**src/rtl/multicycle_controller.sv**
```systemverilog
// Control FSM for the shared multicycle RISC-V datapath, including ALU-control and immediate decode.
// Define MCU_BNE_EN to add bne support to the BRANCH state; by default only beq is accepted.
module multicycle_controller #(
    parameter int unsigned OP_WIDTH       = 7,
    parameter int unsigned FUNCT3_WIDTH   = 3,
    parameter int unsigned ALU_CTRL_WIDTH = 3,
    parameter int unsigned IMM_SRC_WIDTH  = 2
) (
    input  logic                      clk,
    input  logic                      rst_n,
    input  logic [OP_WIDTH-1:0]       op,
    input  logic [FUNCT3_WIDTH-1:0]   funct3,
    input  logic                      funct7_5,
    input  logic                      Zero,
    input  logic                      mem_ready,
    output logic                      PCWrite,
    output logic                      AdrSrc,
    output logic                      MemWrite,
    output logic                      IRWrite,
    output logic [1:0]                ResultSrc,
    output logic [1:0]                ALUSrcA,
    output logic [1:0]                ALUSrcB,
    output logic [IMM_SRC_WIDTH-1:0]  ImmSrc,
    output logic [ALU_CTRL_WIDTH-1:0] ALUControl,
    output logic                      RegWrite,
    output logic                      instr_done,
    output logic                      illegal
);

    localparam logic [3:0] StFetch    = 4'd0;
    localparam logic [3:0] StDecode   = 4'd1;
    localparam logic [3:0] StMemAdr   = 4'd2;
    localparam logic [3:0] StMemRead  = 4'd3;
    localparam logic [3:0] StMemWb    = 4'd4;
    localparam logic [3:0] StMemWrite = 4'd5;
    localparam logic [3:0] StExecR    = 4'd6;
    localparam logic [3:0] StExecI    = 4'd7;
    localparam logic [3:0] StJal      = 4'd8;
    localparam logic [3:0] StAluWb    = 4'd9;
    localparam logic [3:0] StBranch   = 4'd10;
    localparam logic [3:0] StTrap     = 4'd11;

    localparam logic [6:0] OpLoad   = 7'b0000011;
    localparam logic [6:0] OpStore  = 7'b0100011;
    localparam logic [6:0] OpRType  = 7'b0110011;
    localparam logic [6:0] OpIType  = 7'b0010011;
    localparam logic [6:0] OpJal    = 7'b1101111;
    localparam logic [6:0] OpBranch = 7'b1100011;

    logic [3:0] state_q, state_d;
    logic [1:0] alu_op;
    logic       branch_ok;
    logic       branch_taken;

`ifdef MCU_BNE_EN
    assign branch_ok    = (funct3[2:0] == 3'b000) || (funct3[2:0] == 3'b001);
    assign branch_taken = funct3[0] ? ~Zero : Zero;
`else
    assign branch_ok    = (funct3[2:0] == 3'b000);
    assign branch_taken = Zero;
`endif

    always_ff @(posedge clk or negedge rst_n) begin
        if (!rst_n) begin
            state_q <= StFetch;
        end else begin
            state_q <= state_d;
        end
    end

    always_comb begin
        state_d = StTrap;
        case (state_q)
            StFetch:    state_d = mem_ready ? StDecode : StFetch;
            StDecode: begin
                case (op[6:0])
                    OpLoad, OpStore: state_d = StMemAdr;
                    OpRType:         state_d = StExecR;
                    OpIType:         state_d = StExecI;
                    OpJal:           state_d = StJal;
                    OpBranch:        state_d = branch_ok ? StBranch : StTrap;
                    default:         state_d = StTrap;
                endcase
            end
            StMemAdr:   state_d = op[5] ? StMemWrite : StMemRead;
            StMemRead:  state_d = mem_ready ? StMemWb : StMemRead;
            StMemWb:    state_d = StFetch;
            StMemWrite: state_d = mem_ready ? StFetch : StMemWrite;
            StExecR:    state_d = StAluWb;
            StExecI:    state_d = StAluWb;
            StJal:      state_d = StAluWb;
            StAluWb:    state_d = StFetch;
            StBranch:   state_d = StFetch;
            StTrap:     state_d = StTrap;
            default:    state_d = StTrap;
        endcase
    end

    always_comb begin
        PCWrite    = 1'b0;
        AdrSrc     = 1'b0;
        MemWrite   = 1'b0;
        IRWrite    = 1'b0;
        ResultSrc  = 2'b00;
        ALUSrcA    = 2'b00;
        ALUSrcB    = 2'b00;
        alu_op     = 2'b00;
        RegWrite   = 1'b0;
        instr_done = 1'b0;
        illegal    = 1'b0;
        case (state_q)
            StFetch: begin
                ALUSrcB   = 2'b10;
                ResultSrc = 2'b10;
                IRWrite   = mem_ready;
                PCWrite   = mem_ready;
            end
            StDecode: begin
                ALUSrcA = 2'b01;
                ALUSrcB = 2'b01;
            end
            StMemAdr: begin
                ALUSrcA = 2'b10;
                ALUSrcB = 2'b01;
            end
            StMemRead: begin
                AdrSrc = 1'b1;
            end
            StMemWb: begin
                ResultSrc  = 2'b01;
                RegWrite   = 1'b1;
                instr_done = 1'b1;
            end
            StMemWrite: begin
                AdrSrc     = 1'b1;
                MemWrite   = 1'b1;
                instr_done = mem_ready;
            end
            StExecR: begin
                ALUSrcA = 2'b10;
                alu_op  = 2'b10;
            end
            StExecI: begin
                ALUSrcA = 2'b10;
                ALUSrcB = 2'b01;
                alu_op  = 2'b10;
            end
            StJal: begin
                ALUSrcA = 2'b01;
                ALUSrcB = 2'b10;
                PCWrite = 1'b1;
            end
            StAluWb: begin
                RegWrite   = 1'b1;
                instr_done = 1'b1;
            end
            StBranch: begin
                ALUSrcA    = 2'b10;
                alu_op     = 2'b01;
                PCWrite    = branch_taken;
                instr_done = 1'b1;
            end
            StTrap: begin
                illegal = 1'b1;
            end
            default: ;
        endcase
        // Reset forces every strobe low even though the state already reads FETCH.
        if (!rst_n) begin
            PCWrite    = 1'b0;
            MemWrite   = 1'b0;
            IRWrite    = 1'b0;
            RegWrite   = 1'b0;
            instr_done = 1'b0;
            illegal    = 1'b0;
        end
    end

    always_comb begin
        ALUControl = 3'b000;
        case (alu_op)
            2'b01: ALUControl = 3'b001;
            2'b10: begin
                case (funct3[2:0])
                    3'b000:  ALUControl = (op[5] && funct7_5) ? 3'b001 : 3'b000;
                    3'b010:  ALUControl = 3'b101;
                    3'b110:  ALUControl = 3'b011;
                    3'b111:  ALUControl = 3'b010;
                    default: ALUControl = 3'b000;
                endcase
            end
            default: ALUControl = 3'b000;
        endcase
    end

    always_comb begin
        case (op[6:0])
            OpStore:  ImmSrc = 2'b01;
            OpBranch: ImmSrc = 2'b10;
            OpJal:    ImmSrc = 2'b11;
            default:  ImmSrc = 2'b00;
        endcase
    end

endmodule

```
**config.mk**
```make
export PLATFORM = asap7
export DESIGN_NAME = multicycle_controller
export DESIGN_NICKNAME = d
export VERILOG_FILES = /design/src/rtl/multicycle_controller.sv
export SDC_FILE = /design/constraint.sdc
export NUM_CORES = 1
export LEC_CHECK = 0
export BUFFER_PORTS_ARGS = -buffer_cell BUFx3_ASAP7_75t_R
export CORE_ASPECT_RATIO = 0.7
export CORE_MARGIN = 0.5
export CORE_UTILIZATION = 35
export CORNER = WC
export DETAILED_ROUTE_END_ITERATION = 6
export SETUP_SLACK_MARGIN = 10.0
export SLEW_MARGIN = 20
export SYNTH_ARGS = -nofsm -noshare
export SYNTH_HDL_FRONTEND = slang
export SYNTH_SLANG_ARGS = --single-unit
```
**constraint.sdc**
```tcl
# times in ps, capacitances in fF
create_clock -name clk -period 382 [get_ports clk]
set_clock_uncertainty 10 [all_clocks]
set_input_delay 38.2 -clock clk [delete_from_list [all_inputs] [get_ports clk]]
set_output_delay 38.2 -clock clk [all_outputs]
set_load 10 [all_outputs]
```
**asap7_excerpts/config.mk**
```make
# Some lines of asap7/config.mk
# A value set with ?= is a default, which the design's own settings replace.
export DONT_USE_CELLS          = *x1p*_ASAP7* *xp*_ASAP7*
export DONT_USE_CELLS          += SDF* ICG*
export IO_PLACER_H             ?= M4
export IO_PLACER_V             ?= M5
export PLACE_DENSITY ?= 0.60
export MIN_ROUTING_LAYER       ?= M2
export MIN_CLK_ROUTING_LAYER   ?= M4
export MAX_ROUTING_LAYER       ?= M7
```
**asap7_excerpts/tech.lef**
```lef
# Some lines of asap7/lef/asap7_tech_1x_201209.lef
LAYER M1
  TYPE ROUTING ;
  DIRECTION VERTICAL ;
  PITCH 0.036 ;
  WIDTH 0.018 ;
END M1
LAYER M2
  TYPE ROUTING ;
  DIRECTION HORIZONTAL ;
  WIDTH 0.018 ;
  PITCH 0.045 0.036 ;
END M2
LAYER M3
  TYPE ROUTING ;
  DIRECTION VERTICAL ;
  PITCH 0.036 ;
  WIDTH 0.018 ;
END M3
LAYER M4
  TYPE ROUTING ;
  DIRECTION HORIZONTAL ;
  PITCH 0.048 ;
  WIDTH 0.024 ;
END M4
LAYER M5
  TYPE ROUTING ;
  DIRECTION VERTICAL ;
  PITCH 0.048 ;
  WIDTH 0.024 ;
END M5
LAYER M6
  TYPE ROUTING ;
  DIRECTION HORIZONTAL ;
  PITCH 0.064 ;
  WIDTH 0.032 ;
END M6
LAYER M7
  TYPE ROUTING ;
  DIRECTION VERTICAL ;
  PITCH 0.064 ;
  WIDTH 0.032 ;
  TYPE ROUTING ;
  DIRECTION VERTICAL ;
END M7
# Some lines of asap7/lef/asap7sc7p5t_28_R_1x_220121a.lef
SITE asap7sc7p5t
  CLASS CORE ;
  SIZE 0.054 BY 0.270 ;
END asap7sc7p5t
```
**asap7_excerpts/setRC.tcl**
```tcl
# Some lines of asap7/setRC.tcl
# kohm/um and fF/um, for estimates until the routed wires are extracted.
set_layer_rc -layer M2 -resistance 4.62311E-02 -capacitance 1.84542E-01
set_layer_rc -layer M3 -resistance 3.63251E-02 -capacitance 1.53955E-01
set_layer_rc -layer M4 -resistance 2.03083E-02 -capacitance 1.89434E-01
set_layer_rc -layer M5 -resistance 1.93005E-02 -capacitance 1.71593E-01
set_layer_rc -layer M6 -resistance 1.18619E-02 -capacitance 1.76146E-01
set_layer_rc -layer M7 -resistance 1.25311E-02 -capacitance 1.47030E-01
set_wire_rc -signal -resistance 3.23151E-02 -capacitance 1.73323E-01
set_wire_rc -clock -resistance 5.13971E-02 -capacitance 1.44549E-01
```
**asap7_excerpts/cells.lib**
```liberty
/* Excerpt of the cell library that the flow read, with its values unchanged. Cells: for some kinds
   of gate, the type with the most instances after synthesis of run 1. Some cells of the worst setup
   path after layout of run 1 are included. Delay tables are given for some arcs of that path, cut
   to the rows and columns near its slews and loads. Where several tables fit an arc's edges, the
   slowest sets its delay; tables that set no delay on this path are left out. The other tables are
   samples, cut to their first index points. Units and nominal conditions, the same in each file,
   are given once. Everything else is left out. */
/* asap7/lib/NLDM/asap7sc7p5t_AO_RVT_SS_nldm_211120.lib.gz */
library (asap7sc7p5t_AO_RVT_SS_nldm_211120) {
  delay_model : table_lookup;
  capacitive_load_unit (1,ff);
  leakage_power_unit : "1pW";
  time_unit : "1ps";
  voltage_unit : "1V";
  nom_temperature : 100;
  nom_voltage : 0.63;
  operating_conditions (PVT_0P63V_100C) {
    process : 1;
    temperature : 100;
    voltage : 0.63;
  }
  lu_table_template (delay_template_7x7_x1) {
    variable_1 : input_net_transition;
    variable_2 : total_output_net_capacitance;
  }
  cell (AO21x1_ASAP7_75t_R) {
    area : 0.08748;
    pin (Y) {
      direction : output;
      function : "(A1 * A2) + (B)";
      timing () {
        related_pin : "B";
        timing_sense : positive_unate;
        timing_type : combinational;
        when : "(!A1 * A2)";
        cell_fall (delay_template_7x7_x1) {
          index_1 ("10, 20");
          index_2 ("0.72, 1.44, 2.88");
          values ( \
            "32.5565, 37.1781, 45.1118", \
            "34.9007, 39.5338, 47.4676" \
          );
        }
      }
    }
    pin (A1) {
      direction : input;
      capacitance : 0.514506;
    }
    pin (A2) {
      direction : input;
      capacitance : 0.528252;
    }
    pin (B) {
      direction : input;
      capacitance : 0.529141;
    }
  }
}
/* asap7/lib/NLDM/asap7sc7p5t_INVBUF_RVT_SS_nldm_220122.lib.gz */
library (asap7sc7p5t_INVBUF_RVT_SS_nldm_211120) {
  lu_table_template (delay_template_7x7_x1) {
    variable_1 : input_net_transition;
    variable_2 : total_output_net_capacitance;
  }
  cell (BUFx2_ASAP7_75t_R) {
    area : 0.0729;
    leakage_power () {
      value : 1885.9;
    }
    pin (Y) {
      direction : output;
      function : "A";
    }
    pin (A) {
      direction : input;
      capacitance : 0.5065;
    }
  }
  cell (BUFx6f_ASAP7_75t_R) {
    area : 0.1458;
    pin (Y) {
      direction : output;
      function : "A";
      timing () {
        related_pin : "A";
        timing_sense : positive_unate;
        timing_type : combinational;
        cell_fall (delay_template_7x7_x1) {
          index_1 ("10, 20, 40, 80");
          index_2 ("2.88, 5.76, 11.52, 23.04");
          values ( \
            "25.3251, 28.6431, 34.2268, 44.2316", \
            "28.8082, 32.1925, 37.8381, 47.8333", \
            "35.6888, 39.0962, 44.7122, 54.6717", \
            "45.8207, 49.4843, 55.4354, 65.6246" \
          );
        }
      }
    }
    pin (A) {
      direction : input;
      capacitance : 1.11924;
    }
  }
  cell (INVx1_ASAP7_75t_R) {
    area : 0.04374;
    leakage_power () {
      value : 707.158;
    }
    pin (Y) {
      direction : output;
      function : "!A";
    }
    pin (A) {
      direction : input;
      capacitance : 0.578766;
    }
  }
}
/* asap7/lib/NLDM/asap7sc7p5t_OA_RVT_SS_nldm_211120.lib.gz */
library (asap7sc7p5t_OA_RVT_SS_nldm_211120) {
  cell (OA21x2_ASAP7_75t_R) {
    area : 0.10206;
    leakage_power () {
      value : 2495.68;
    }
    pin (Y) {
      direction : output;
      function : "(A1 * B) + (A2 * B)";
    }
    pin (A1) {
      direction : input;
      capacitance : 0.513005;
    }
    pin (A2) {
      direction : input;
      capacitance : 0.542924;
    }
    pin (B) {
      direction : input;
      capacitance : 0.531608;
    }
  }
}
/* asap7/lib/NLDM/asap7sc7p5t_SEQ_RVT_SS_nldm_220123.lib */
library (asap7sc7p5t_SEQ_RVT_SS_nldm_220123) {
  lu_table_template (delay_template_7x7) {
    variable_1 : input_net_transition;
    variable_2 : total_output_net_capacitance;
  }
  cell (DFFASRHQNx1_ASAP7_75t_R) {
    area : 0.37908;
    pin (QN) {
      direction : output;
      function : "IQN";
      timing () {
        related_pin : "CLK";
        timing_sense : non_unate;
        timing_type : rising_edge;
        cell_fall (delay_template_7x7) {
          index_1 ("10, 20, 40");
          index_2 ("1.44, 2.88, 5.76");
          values ( \
            "91.5516, 105.75, 126.286", \
            "95.2297, 109.433, 129.978", \
            "102.134, 116.347, 136.878" \
          );
        }
      }
    }
    pin (CLK) {
      direction : input;
      capacitance : 0.433982;
    }
    pin (D) {
      direction : input;
      capacitance : 0.527811;
    }
    pin (RESETN) {
      direction : input;
      capacitance : 0.704025;
    }
    pin (SETN) {
      direction : input;
      capacitance : 1.02641;
    }
    ff (IQN,IQNN) {
      clear : "!SETN";
      clocked_on : "CLK";
      next_state : "!D";
      preset : "!RESETN";
    }
  }
}
/* asap7/lib/NLDM/asap7sc7p5t_SIMPLE_RVT_SS_nldm_211120.lib.gz */
library (asap7sc7p5t_SIMPLE_RVT_SS_nldm_211120) {
  lu_table_template (delay_template_7x7_x1) {
    variable_1 : input_net_transition;
    variable_2 : total_output_net_capacitance;
  }
  power_lut_template (power_template_7x7_x1) {
    variable_1 : input_transition_time;
    variable_2 : total_output_net_capacitance;
  }
  cell (AND2x2_ASAP7_75t_R) {
    area : 0.08748;
    pin (Y) {
      direction : output;
      function : "(A * B)";
      timing () {
        related_pin : "A";
        timing_sense : positive_unate;
        timing_type : combinational;
        cell_fall (delay_template_7x7_x1) {
          index_1 ("10, 20");
          index_2 ("1.44, 2.88");
          values ( \
            "31.3607, 36.1011", \
            "34.9035, 39.6551" \
          );
        }
      }
    }
    pin (A) {
      direction : input;
      capacitance : 0.447496;
    }
    pin (B) {
      direction : input;
      capacitance : 0.490388;
    }
  }
  cell (AND3x1_ASAP7_75t_R) {
    area : 0.08748;
    leakage_power () {
      value : 1507.8;
    }
    pin (Y) {
      direction : output;
      function : "(A * B * C)";
      timing () {
        related_pin : "A";
        timing_sense : positive_unate;
        timing_type : combinational;
        cell_fall (delay_template_7x7_x1) {
          index_1 ("10, 20");
          index_2 ("0.72, 1.44");
          values ( \
            "22.1466, 26.0418", \
            "25.5733, 29.5653" \
          );
        }
      }
      internal_power () {
        related_pin : "C";
        rise_power (power_template_7x7_x1) {
          index_1 ("5, 10");
          index_2 ("0.72, 1.44");
          values ( \
            "0.080771, 0.0837725", \
            "0.0788434, 0.0817782" \
          );
        }
      }
    }
    pin (A) {
      direction : input;
      capacitance : 0.548668;
    }
    pin (B) {
      direction : input;
      capacitance : 0.511133;
    }
    pin (C) {
      direction : input;
      capacitance : 0.510343;
    }
  }
}
```
# == The excerpt's cells in the synthesized netlist of run 1 ==
# synth_cells_by_type
lib_cell,count,total_area_um2
AND3x1,18,1.575
AND2x2,10,0.875
INVx1,10,0.437
OA21x2,9,0.919
BUFx2,7,0.510
AO21x1,6,0.525
DFFASRHQNx1,4,1.516
BUFx6f,1,0.146
types not in the excerpt (19),34,3.747
all cells,99,10.250

# == Cell delays on the worst setup path of the routed design of run 1 ==
# With extracted wires. A load is pins plus wire; the timer also models wire resistance, so a delay can differ from the table's value at that load.
# layout_launch
kind,register -> output
launch_clk_at_ps,51.8
# layout_arcs
lib_cell,arc,edge_in_out,input_wire_delay_ps,input_transition_ps,fanout,output_load_fF,arc_delay_ps
DFFASRHQNx1,CLK->QN,rise->fall,0.0,16.7,4,3.74,114.2
BUFx6f,A->Y,fall->fall,0.3,69.9,2,2.48,42.7
BUFx6f,A->Y,fall->fall,0.2,14.0,4,3.66,27.5
AND3x1,A->Y,fall->fall,0.5,13.8,1,0.64,23.0
AO21x1,B->Y,fall->fall,0.0,12.1,1,0.58,32.1
AND2x2,A->Y,fall->fall,0.1,13.9,1,1.37,32.5
BUFx6f,A->Y,fall->fall,0.2,15.1,1,10.23,34.3
# layout_capture
arrival_time_ps,360.3
required_time_ps,333.8
slack_ps,-26.5

==> impl_metrics.csv, run 1 <==
group,metric,value,unit
sta,tightest_slew,75.6,ps
sta,setup_violations,11,
worst_setup_path,crit_arrival,360,ps
placed_design,place_congestion,0.508,
detailed_routing,postRouteAntennaNets,0,
final_layout,area_growth,76.5,%
sta,fmax,2450,MHz
cts,insertion_delay,52,ps
logic_synthesis,yosys_register_bits,4,
detailed_routing,route.m3.wl,151,um
min_path,hold_path_class,"input pin to flip-flop",
sta,fin_ws,-26.5,ps
worst_setup_path,crit_top_cell,"BUFx6f",
grt,first_global_vias,1103,
final_layout,finalNetCount,175,
logic_synthesis,synth_comb_area_leader,"simple AND/OR/NAND/NOR gates",
sta,slew_headroom,76.4,%
floorplan,die_h,5.53,um
final_layout,drive_above_1_share,64.6,%
detailed_routing,wl_per_cell,1.54,um
logic_synthesis,synthDistinctLibCells,27,
logic_synthesis,ys_warn_count,1,
sta,slew_viol_final,0,
logic_synthesis,synth-adder-area-share,0,%
worst_setup_path,reg2reg_depth,7,
placed_design,portBuffers,32,
placed_design,dpl_cell_area,14.8,sq um
power_and_ir_drop,power.density,16600,mW/mm^2
logic_synthesis,synthXorXnorAreaFrac,4.69,%
logic_synthesis,synthSimpleGateAreaFrac,38.5,%
detailed_routing,vias,1165,
sta,period_minus_slack,408,ps
detailed_routing,dr_wl_m4,20,um
run_status,outcome,"complete, but fails checks",
floorplan,core-area,27.8,sq um
grt,track_usage,9.57,%
logic_synthesis,synthCells,99,
worst_setup_path,crit_family,"flip-flops",
logic_synthesis,seq_area_frac_synth,14.8,%
floorplan,initial_core_util,36.9,%
final_layout,largest_register_ffs,4,
power_and_ir_drop,ir_drop,0.00272,V
worst_setup_path,crit_cells,6,
power_and_ir_drop,power.leakage,302,nW
run_status,violations,"setup timing",
final_layout,fin_area,18.1,sq um
cts,clk_path_buf_depth,2,
sta,final.period_utilization,107,%
placed_design,dp_slack,14.2,ps
cts,cts_sinks,4,
cts,cts_tree,"done",
cts,root_buffer,"BUFx2",
floorplan,die_w,7.47,um
cts,clk_pin_slew,17,ps
floorplan,die-area,41.3,sq um
floorplan,std_cell_rows,16,
floorplan,ioPinCount,33,
final_layout,layout_common_cells,"BUFx3 (24), BUFx6f (24), AND3x1 (17), BUFx2 (16), OA21x2 (9)",
final_layout,largest_register,"state_q",
final_layout,antennaDiodeCount,0,
worst_setup_path,slowest_stage,"DFFASRHQNx1",
placed_design,dp_hpwl,196,um
logic_synthesis,synth_compound_area_share,28.4,%
detailed_routing,wl_m2,114,um
min_path,whs_path_depth,2,
sta,rsz0062_at_grt,"yes",
detailed_routing,drtIter0Drc,44,
cts,cts_made_buffers,3,
flow_run,drv_cap,0,
detailed_routing,routed.top_layer,"M5",
detailed_routing,drtPass1Iterations,3,
worst_setup_path,cp-start-kind,"flip-flop",
cts,cts.htree.levels,1,
logic_synthesis,syn_area,10.3,sq um
detailed_routing,wl,293,um
worst_setup_path,crit_buf_inv,3,
detailed_routing,viasPerCell,6.13,
grt,grt_overflow,0,
worst_setup_path,critPathMaxStageDelay,114,ps
grt,grt_max_degree,16,
worst_setup_path,cp.required,334,ps
sta,final_hold_viol_count,0,
sta,finalSetupTns,-175,ps
final_layout,top_regs,"state_q x4",
worst_setup_path,cp_cell_sequence,"BUFx6f, BUFx6f, AND3x1, AO21x1, AND2x2, BUFx6f",
worst_setup_path,critPathMaxFanout,4,
final_layout,fill_cells,152,
worst_setup_path,crit_path_end_kind,"primary output",
sta,whs,14.8,ps
worst_setup_path,criticalPathCategory,"flip-flop to primary output",
detailed_routing,drcViolationCount,0,
logic_synthesis,syn_area_per_cell,0.104,sq um
grt,grt_pass1_wl,490,um
worst paths after layout:
path                            startpoint    endpoint  slack (ps)
worst max-delay path            state_q[1]  ALUSrcB[0]         -26
worst min-delay path                 op[4]  state_q[2]          15
worst max register to register  state_q[1]  state_q[0]          11
worst min register to register  state_q[2]  state_q[1]         144
max in group asynchronous            rst_n  state_q[3]         316
min in group asynchronous            rst_n  state_q[2]          26
repair_timing:
action / CTS / global route
endpoints found under the hold margin: 4 / 0
hold buffers: 2 / 0
pin swaps: 6 / 9
gates resized for setup: 35 / 18
setup buffers: 11 / 8
endpoints found under the setup margin: 13 / 18
synth_stat cells:
cell type / number / share of area (%)
NAND2x1: 1 / 0.85
AO22x1: 1 / 1.3
XOR2x2: 2 / 3.1
INVx3: 1 / 0.71
AND2x2: 10 / 8.5
NOR3x1: 1 / 1.6
OR3x1: 5 / 4.3
OA222x2: 1 / 1.7
BUFx2: 7 / 5.0
OA211x2: 5 / 5.7
AND3x1: 18 / 15
DFFASRHQNx1: 4 / 15
AO21x1: 6 / 5.1
BUFx3: 2 / 1.7
BUFx6f: 1 / 1.4
AND4x1: 3 / 3.0
OAI21x1: 1 / 1.1
AND4x2: 1 / 1.1
NOR2x1: 2 / 1.7
AOI21x1: 1 / 1.1
INVx1: 10 / 4.3
OR4x1: 1 / 1.0
OA21x2: 9 / 9.0
AND5x1: 1 / 1.1
AO32x1: 3 / 3.4
TIEHIx1: 1 / 0.43
XNOR2x2: 1 / 1.6
cells by family after synthesis:
family | Yosys count
AO/OA/AOI/OAI | 27
buffers and inverters | 21
flip-flops | 4
XOR/XNOR | 3
AND/OR/NAND/NOR | 43
other | 1
power by group:
part	switching [mW]	internal [mW]	total (mW)
registers	0.00444	0.0167	0.0212
clock network	0.00425	0.00615	0.0104
logic	0.130	0.138	0.269
final cells by class:
cell class	instances	area (sq um)	area share, %
timing repair buffer	63	6.93	38.3
inverter	11	0.539	2.98
sequential	4	1.52	8.38
tie	4	0.175	0.967
multi-input combinational	73	7.79	43.0
clock buffer	3	0.219	1.21
tap	32	0.933	5.16
metrics by stage:
stage / power, mW / utilization (%) / instances
floorplan: 0.188 / - / 102
global placement: 0.231 / 53.2 / 167
detailed placement: 0.231 / 53.2 / 167
CTS: 0.280 / 61.8 / 183
global route: 0.310 / 65.2 / 190
finish: 0.301 / 65.2 / 190
worst register-to-register path, stage delays in order (launching register included):
cell	delay (ps)
DFFASRHQNx1	108
BUFx6f	41
BUFx6f	25
BUFx2	28
AOI21x1	13
OA21x2	39
OR4x1	51
OR3x1	45
layer usage:
metal  vias up  GRT usage, %
M1         468             -
M2         604          20.6
M3          81          20.6
M4          12          2.09
M5           0          3.03
M6           0             0
M7           -             0
Power figures use the tool's default switching activity.
==> run 2, diff against run 1 <==
Settings changed: CORE_ASPECT_RATIO 0.7 to not set.
==> run 2 against run 1 <==
Compared with the run above: the run still ends with setup timing unresolved; sequential power decreased by 3%; critical path depth is 1 lower; utilization is 1.4 points higher; clock power decreased by 5%; register-to-register slack lost 6 ps; cell area up 0.97%; critical path type unchanged; critical endpoint is now ALUSrcA[0]; largest cell class unchanged.
==> impl_metrics.csv, run 2 (synthesis gave the netlist of run 1 again) <==
group,metric,value,unit
run_status,outcome,"complete, but fails checks",
run_status,violations,"setup timing",
cts,cts.htree.levels,1,
sta,slew_headroom,80.3,%
worst_setup_path,crit_family,"flip-flops",
detailed_routing,drtIter0Drc,0,
final_layout,layout_common_cells,"BUFx6f (23), BUFx3 (22), AND3x1 (17), BUFx2 (15), OA21x2 (9)",
min_path,hold_path_end,"state_q[2]",
sta,final_hold_viol_count,0,
detailed_routing,dr_wl_m4,23,um
flow_run,drv_cap,0,
final_layout,top_regs,"state_q x4",
detailed_routing,drcViolationCount,0,
final_layout,finalNetCount,172,
worst_setup_path,r2r_start,"state_q[3]",
power_and_ir_drop,power,0.300,mW
cts,cts_tree,"done",
floorplan,core-area,27.4,sq um
cts,clk_pin_slew,15,ps
worst_setup_path,critPathMaxFanout,5,
placed_design,dpl.cell_count,169,
worst_setup_path,crit_top_cell,"BUFx6f",
floorplan,die-area,41.1,sq um
grt,grt_max_degree,11,
final_layout,area_growth,78.2,%
sta,rsz0062_at_grt,"yes",
worst_setup_path,crit_path_end_kind,"primary output",
grt,grt_overflow,0,
cts,insertion_delay,50,ps
worst_setup_path,worstReg2RegEnd,"state_q[0]",
worst_setup_path,reg2reg_slack,5,ps
detailed_routing,route.m3.wl,157,um
final_layout,drive_above_1_share,64.5,%
final_layout,antennaDiodeCount,0,
detailed_routing,postRouteAntennaNets,0,
placed_design,place_congestion,0.487,
final_layout,fin_util,66.6,%
sta,slew_viol_final,0,
detailed_routing,wl,294,um
final_layout,fin_area,18.3,sq um
grt,first_global_vias,1119,
worst_setup_path,crit_arrival,355,ps
cts,root_buffer,"BUFx2",
placed_design,dp_hpwl,196,um
floorplan,die_w,6.41,um
sta,finalSetupTns,-119,ps
detailed_routing,vias,1196,
placed_design,portBuffers,32,
min_path,hold_path_class,"input pin to flip-flop",
final_layout,instances_no_fill,193,
cts,clk_path_buf_depth,2,
final_layout,largest_register,"state_q",
power_and_ir_drop,ir_drop,0.00844,V
final_layout,layout_commonest_cell,"BUFx6f",
worst_setup_path,slowest_stage,"DFFASRHQNx1",
min_path,whs_path_depth,2,
worst_setup_path,cp_cell_sequence,"BUFx6f, BUFx6f, XOR2x2, AND3x1, BUFx6f",
sta,final.period_utilization,105,%
power_and_ir_drop,power.density,16400,mW/mm^2
sta,period_minus_slack,403,ps
worst_setup_path,criticalPathCategory,"flip-flop to primary output",
worst_setup_path,reg2reg_depth,7,
grt,track_usage,8.81,%
sta,fmax,2480,MHz
detailed_routing,wl_m2,105,um
detailed_routing,viasPerCell,6.20,
worst_setup_path,cp-start-kind,"flip-flop",
grt,grt_pass1_wl,472,um
power_and_ir_drop,power.leakage,300,nW
floorplan,initial_core_util,37.4,%
floorplan,ioPinCount,33,
detailed_routing,wl_per_cell,1.52,um
sta,setup_violations,8,
worst_setup_path,cp.required,334,ps
min_path,hold_path.startpoint,"op[4]",
worst_setup_path,crit_buf_inv,3,
detailed_routing,drtPass1Iterations,1,
cts,cts_made_buffers,3,
final_layout,largest_register_ffs,4,
worst_setup_path,critPathMaxStageDelay,108,ps
floorplan,std_cell_rows,19,
placed_design,dpl_cell_area,14.6,sq um
sta,fin_ws,-20.8,ps
floorplan,die_h,6.41,um
sta,tightest_slew,63.0,ps
cts,cts_sinks,4,
-- run 2: changes by cell type in the layout (fill, tap and decap cells not counted), sizes merged --
| cell | previous run | this run |
|---|---|---|
| BUF | 66 | 63 |
-- run 2: how the worst max path moves through the flow --
| stage | from | end | slack, ps | cells past startpoint |
|---|---|---|---|---|
| after floorplan | state_q[3] | PCWrite | -17 | 3 |
| after global placement | state_q[0] | RegWrite | 23 | 5 |
| after detailed placement | state_q[0] | RegWrite | 21 | 5 |
| after CTS | state_q[0] | ALUSrcA[0] | -18 | 5 |
| after global routing | state_q[0] | ALUSrcA[0] | -30 | 5 |
| final | state_q[0] | ALUSrcA[0] | -21 | 5 |
-- run 2: power by group --
part | internal (mW) | switching (mW) | leakage, nW | total [mW]
logic | 0.137 | 0.132 | 288 | 0.270
clock network | 0.00614 | 0.00377 | 2.83 | 0.00991
registers | 0.0167 | 0.00383 | 9.12 | 0.0206
-- run 2: timing repair --
action,CTS,global route
endpoints found under the setup margin,12,16
setup buffers,14,4
pin swaps,4,8
gates cloned,1,0
hold buffers,2,0
hold endpoints to repair,4,0
resized for setup,32,17
-- run 2: final cells by class --
| class | instances | area (sq um) |
|---|---|---|
| well taps | 38 | 1.11 |
| multi-input cells | 73 | 7.90 |
| flip-flops and latches | 4 | 1.52 |
| repair buffers | 60 | 6.79 |
| tie cells | 4 | 0.175 |
| inverters | 11 | 0.554 |
| fillers | 169 | 9.16 |
| clock buffers | 3 | 0.219 |
-- run 2: per-stage QoR --
step | worst slack [ps] | hold WS, ps
finish | -20.8 | 17.8
global route | -29.8 | 18.0
CTS | -17.5 | 17.5
detailed placement | 21.0 | 25.7
global placement | 23.4 | 25.5
floorplan | -16.7 | -0.0478
-- run 2: per-layer routing --
layer,part of all wire [%],vias up,track usage (%)
M7,0,-,0
M6,0,0,0
M5,2.7,0,2.71
M4,7.8,14,2.02
M3,53,80,20.0
M2,36,640,17.7
M1,-,462,-
==> run 3, diff against run 2 <==
--- a/config.mk
+++ b/config.mk
@@ -7,5 +7,5 @@
 export LEC_CHECK = 0
 export BUFFER_PORTS_ARGS = -buffer_cell BUFx3_ASAP7_75t_R
-export CORE_MARGIN = 0.5
+export CORE_MARGIN = 1.2
 export CORE_UTILIZATION = 35
 export CORNER = WC
==> constraint.sdc (replaced) <==
# times in ps, capacitances in fF
create_clock -name clk -period 382 [get_ports clk]
set_clock_uncertainty 10 [all_clocks]
set_input_delay 57.3 -clock clk [delete_from_list [all_inputs] [get_ports clk]]
set_output_delay 57.3 -clock clk [all_outputs]
set_load 10 [all_outputs]
==> run 3 against run 2 <==
Compared with the run above: the flow still finishes with violations (setup timing); routed wire length decreased by 2.4%; fmax decreased by 3.8%; via count decreased by 5.5%; clock power decreased by 0.6%; sequential share of layout area increased by 0.080 points; worst setup slack got worse by 16 ps; global-route usage decreased by 2.9 points; utilization decreased by 0.64 points; combinational power about the same; sequential power increased by 2%; critical path depth unchanged; register-to-register slack got worse by 16 ps; critical path type unchanged; largest power group unchanged.
==> impl_metrics.csv, run 3 (synthesis gave the netlist of run 1 again) <==
group,metric,value,unit
cts,cts_made_buffers,3,
power_and_ir_drop,ir_drop,0.00709,V
power_and_ir_drop,power.leakage,301,nW
final_layout,largest_register_ffs,4,
sta,slew_headroom,79.4,%
detailed_routing,viasPerCell,5.85,
final_layout,top_regs,"state_q x4",
sta,slew_viol_final,0,
grt,track_usage,5.86,%
detailed_routing,drtIter0Drc,10,
detailed_routing,vias,1130,
floorplan,die_h,7.81,um
placed_design,portBuffers,32,
cts,insertion_delay,50,ps
floorplan,die-area,61.0,sq um
final_layout,drive_above_1_share,66.5,%
final_layout,finalNetCount,172,
floorplan,core-area,27.4,sq um
floorplan,initial_core_util,37.4,%
floorplan,die_w,7.81,um
sta,tightest_slew,65.8,ps
power_and_ir_drop,power,0.300,mW
worst_setup_path,r2r_start,"state_q[2]",
detailed_routing,drtPass1Iterations,2,
worst_setup_path,cp.required,315,ps
grt,use_m3,11.8,%
worst_setup_path,reg2reg_slack,-10,ps
final_layout,layout_commonest_cell,"BUFx3",
power_and_ir_drop,clock_power_share,3.3,%
worst_setup_path,reg2reg_depth,6,
detailed_routing,wl_per_cell,1.49,um
cts,clk_pin_slew,15,ps
power_and_ir_drop,seqPwrFrac,7.0,%
worst_setup_path,crit_path_end_kind,"primary output",
sta,final_hold_viol_count,0,
worst_setup_path,crit_top_cell,"BUFx6f",
sta,rsz0062_at_grt,"yes",
sta,period_minus_slack,419,ps
detailed_routing,postRouteAntennaNets,0,
power_and_ir_drop,net-switching-power,0.137,mW
placed_design,dp_slack,9.38,ps
worst_setup_path,crit_arrival,351,ps
floorplan,std_cell_rows,19,
final_layout,largest_register,"state_q",
worst_setup_path,critPathLaunch,"state_q[0]",
final_layout,area_growth,76.5,%
cts,cts.htree.levels,1,
sta,fmax,2390,MHz
detailed_routing,drcViolationCount,0,
sta,final.period_utilization,110,%
final_layout,fill_cells,167,
cts,root_buffer,"BUFx2",
power_and_ir_drop,p_int,0.162,mW
run_status,violations,"setup timing",
cts,cts_sinks,4,
worst_setup_path,critPathCapture,"PCWrite",
grt,use_m2,11.5,%
worst_setup_path,cp_cell_sequence,"BUFx6f, AND4x2, AND3x4, AO21x2, BUFx6f",
flow_run,drv_cap,0,
detailed_routing,wl,287,um
cts,clk_path_buf_depth,2,
sta,fin_ws,-36.7,ps
placed_design,dp_hpwl,221,um
worst_setup_path,cp-start-kind,"flip-flop",
placed_design,place_congestion,0.484,
grt,grt_pass1_wl,462,um
grt,use_m4,3.17,%
worst_setup_path,worstReg2RegEnd,"state_q[0]",
floorplan,ioPinCount,33,
grt,first_global_vias,1072,
min_path,hold_path_class,"input pin to async pin",
final_layout,layout_common_cells,"BUFx3 (29), BUFx6f (20), AND3x1 (14), BUFx2 (12), OA21x2 (9)",
worst_setup_path,criticalPathCategory,"flip-flop to primary output",
power_and_ir_drop,power_frac_comb,89.7,%
worst_setup_path,critPathMaxStageDelay,109,ps
final_layout,antennaDiodeCount,0,
power_and_ir_drop,switching_share,45.8,%
run_status,outcome,"complete, but fails checks",
worst_setup_path,slowest_stage,"DFFASRHQNx1",
cts,cts_tree,"done",
sta,setup_violations,14,
power_and_ir_drop,power.density,16600,mW/mm^2
grt,grt_max_degree,10,
worst_setup_path,critPathMaxFanout,5,
grt,grt_overflow,0,
grt,top_usage_layer,"M3",
run 3: cell types whose count changed in the layout (fill, tap and decap cells not counted), moves of 3 or more:
cell	before	now
AND3x1	17	14
AND3x2	0	3
BUFx2	15	12
BUFx3	22	29
BUFx6f	23	20
run 3: timing repair:
item,in CTS,in global routing
gates cloned,1,0
hold buffers,1,0
endpoints found under the hold margin,4,0
setup buffers,9,5
gates resized for setup,37,10
pin swaps,14,5
endpoints found under the setup margin,14,18
run 3: worst max-delay path: cells and delay by family, from the launching register on:
| kind | cells | cell delay (ps) |
|---|---|---|
| AOI/OAI and AO/OA | 1 | 40 |
| buffers and inverters | 2 | 78 |
| DFF | 1 | 109 |
| and+or+nand+nor | 2 | 72 |
run 3: stage by stage:
| step | utilization, % | hold WS [ps] | std cells | instance area [sq um] | TNS, ps |
|---|---|---|---|---|---|
| 2_1_floorplan | - | 19.1 | 102 | 10.9 | -66.6 |
| 3_3_place_gp | 55.5 | 44.4 | 175 | 15.2 | 0 |
| 3_5_place_dp | 55.5 | 44.5 | 175 | 15.2 | 0 |
| 4_1_cts | 64.0 | 15.3 | 189 | 17.5 | -285 |
| 5_1_grt | 66.0 | 13.2 | 193 | 18.1 | -478 |
| 6_report | 66.0 | 15.1 | 193 | 18.1 | -324 |
run 3: power groups by stage:
stage                     clock (mW)  combinational (mW)  sequential, mW
after floorplan                    0               0.168          0.0236
after global placement             0               0.218          0.0206
after detailed placement           0               0.218          0.0207
after CTS                    0.00986               0.261          0.0212
after global routing          0.0106               0.277          0.0215
final                        0.00985               0.269          0.0211
run 3: cell type report:
class                      instances  area [sq um]  share of cell area (%)
timing repair buffer              60          6.63                    36.7
multi-input combinational         73          7.90                    43.7
sequential                         4          1.52                    8.38
tap                               38          1.11                    6.12
clock buffer                       3         0.219                    1.21
tie                                4         0.175                   0.967
inverter                          11         0.539                    2.98
run 3: layer usage:
layer | up-vias | routed length, um | share of wire [%]
M4 | 12 | 33 | 11
M1 | 462 | - | -
M3 | 67 | 139 | 48
M6 | 0 | 0 | 0
M5 | 0 | 14 | 4.9
M2 | 589 | 100 | 35
M7 | - | 0 | 0
run 3: worst min-delay path by stage:
stage                            end  start  slack, ps
after floorplan           state_q[0]  rst_n         19
after global placement    state_q[3]  rst_n         44
after detailed placement  state_q[3]  rst_n         45
after CTS                 state_q[3]  rst_n         15
after global routing      state_q[3]  rst_n         13
final                     state_q[3]  rst_n         15
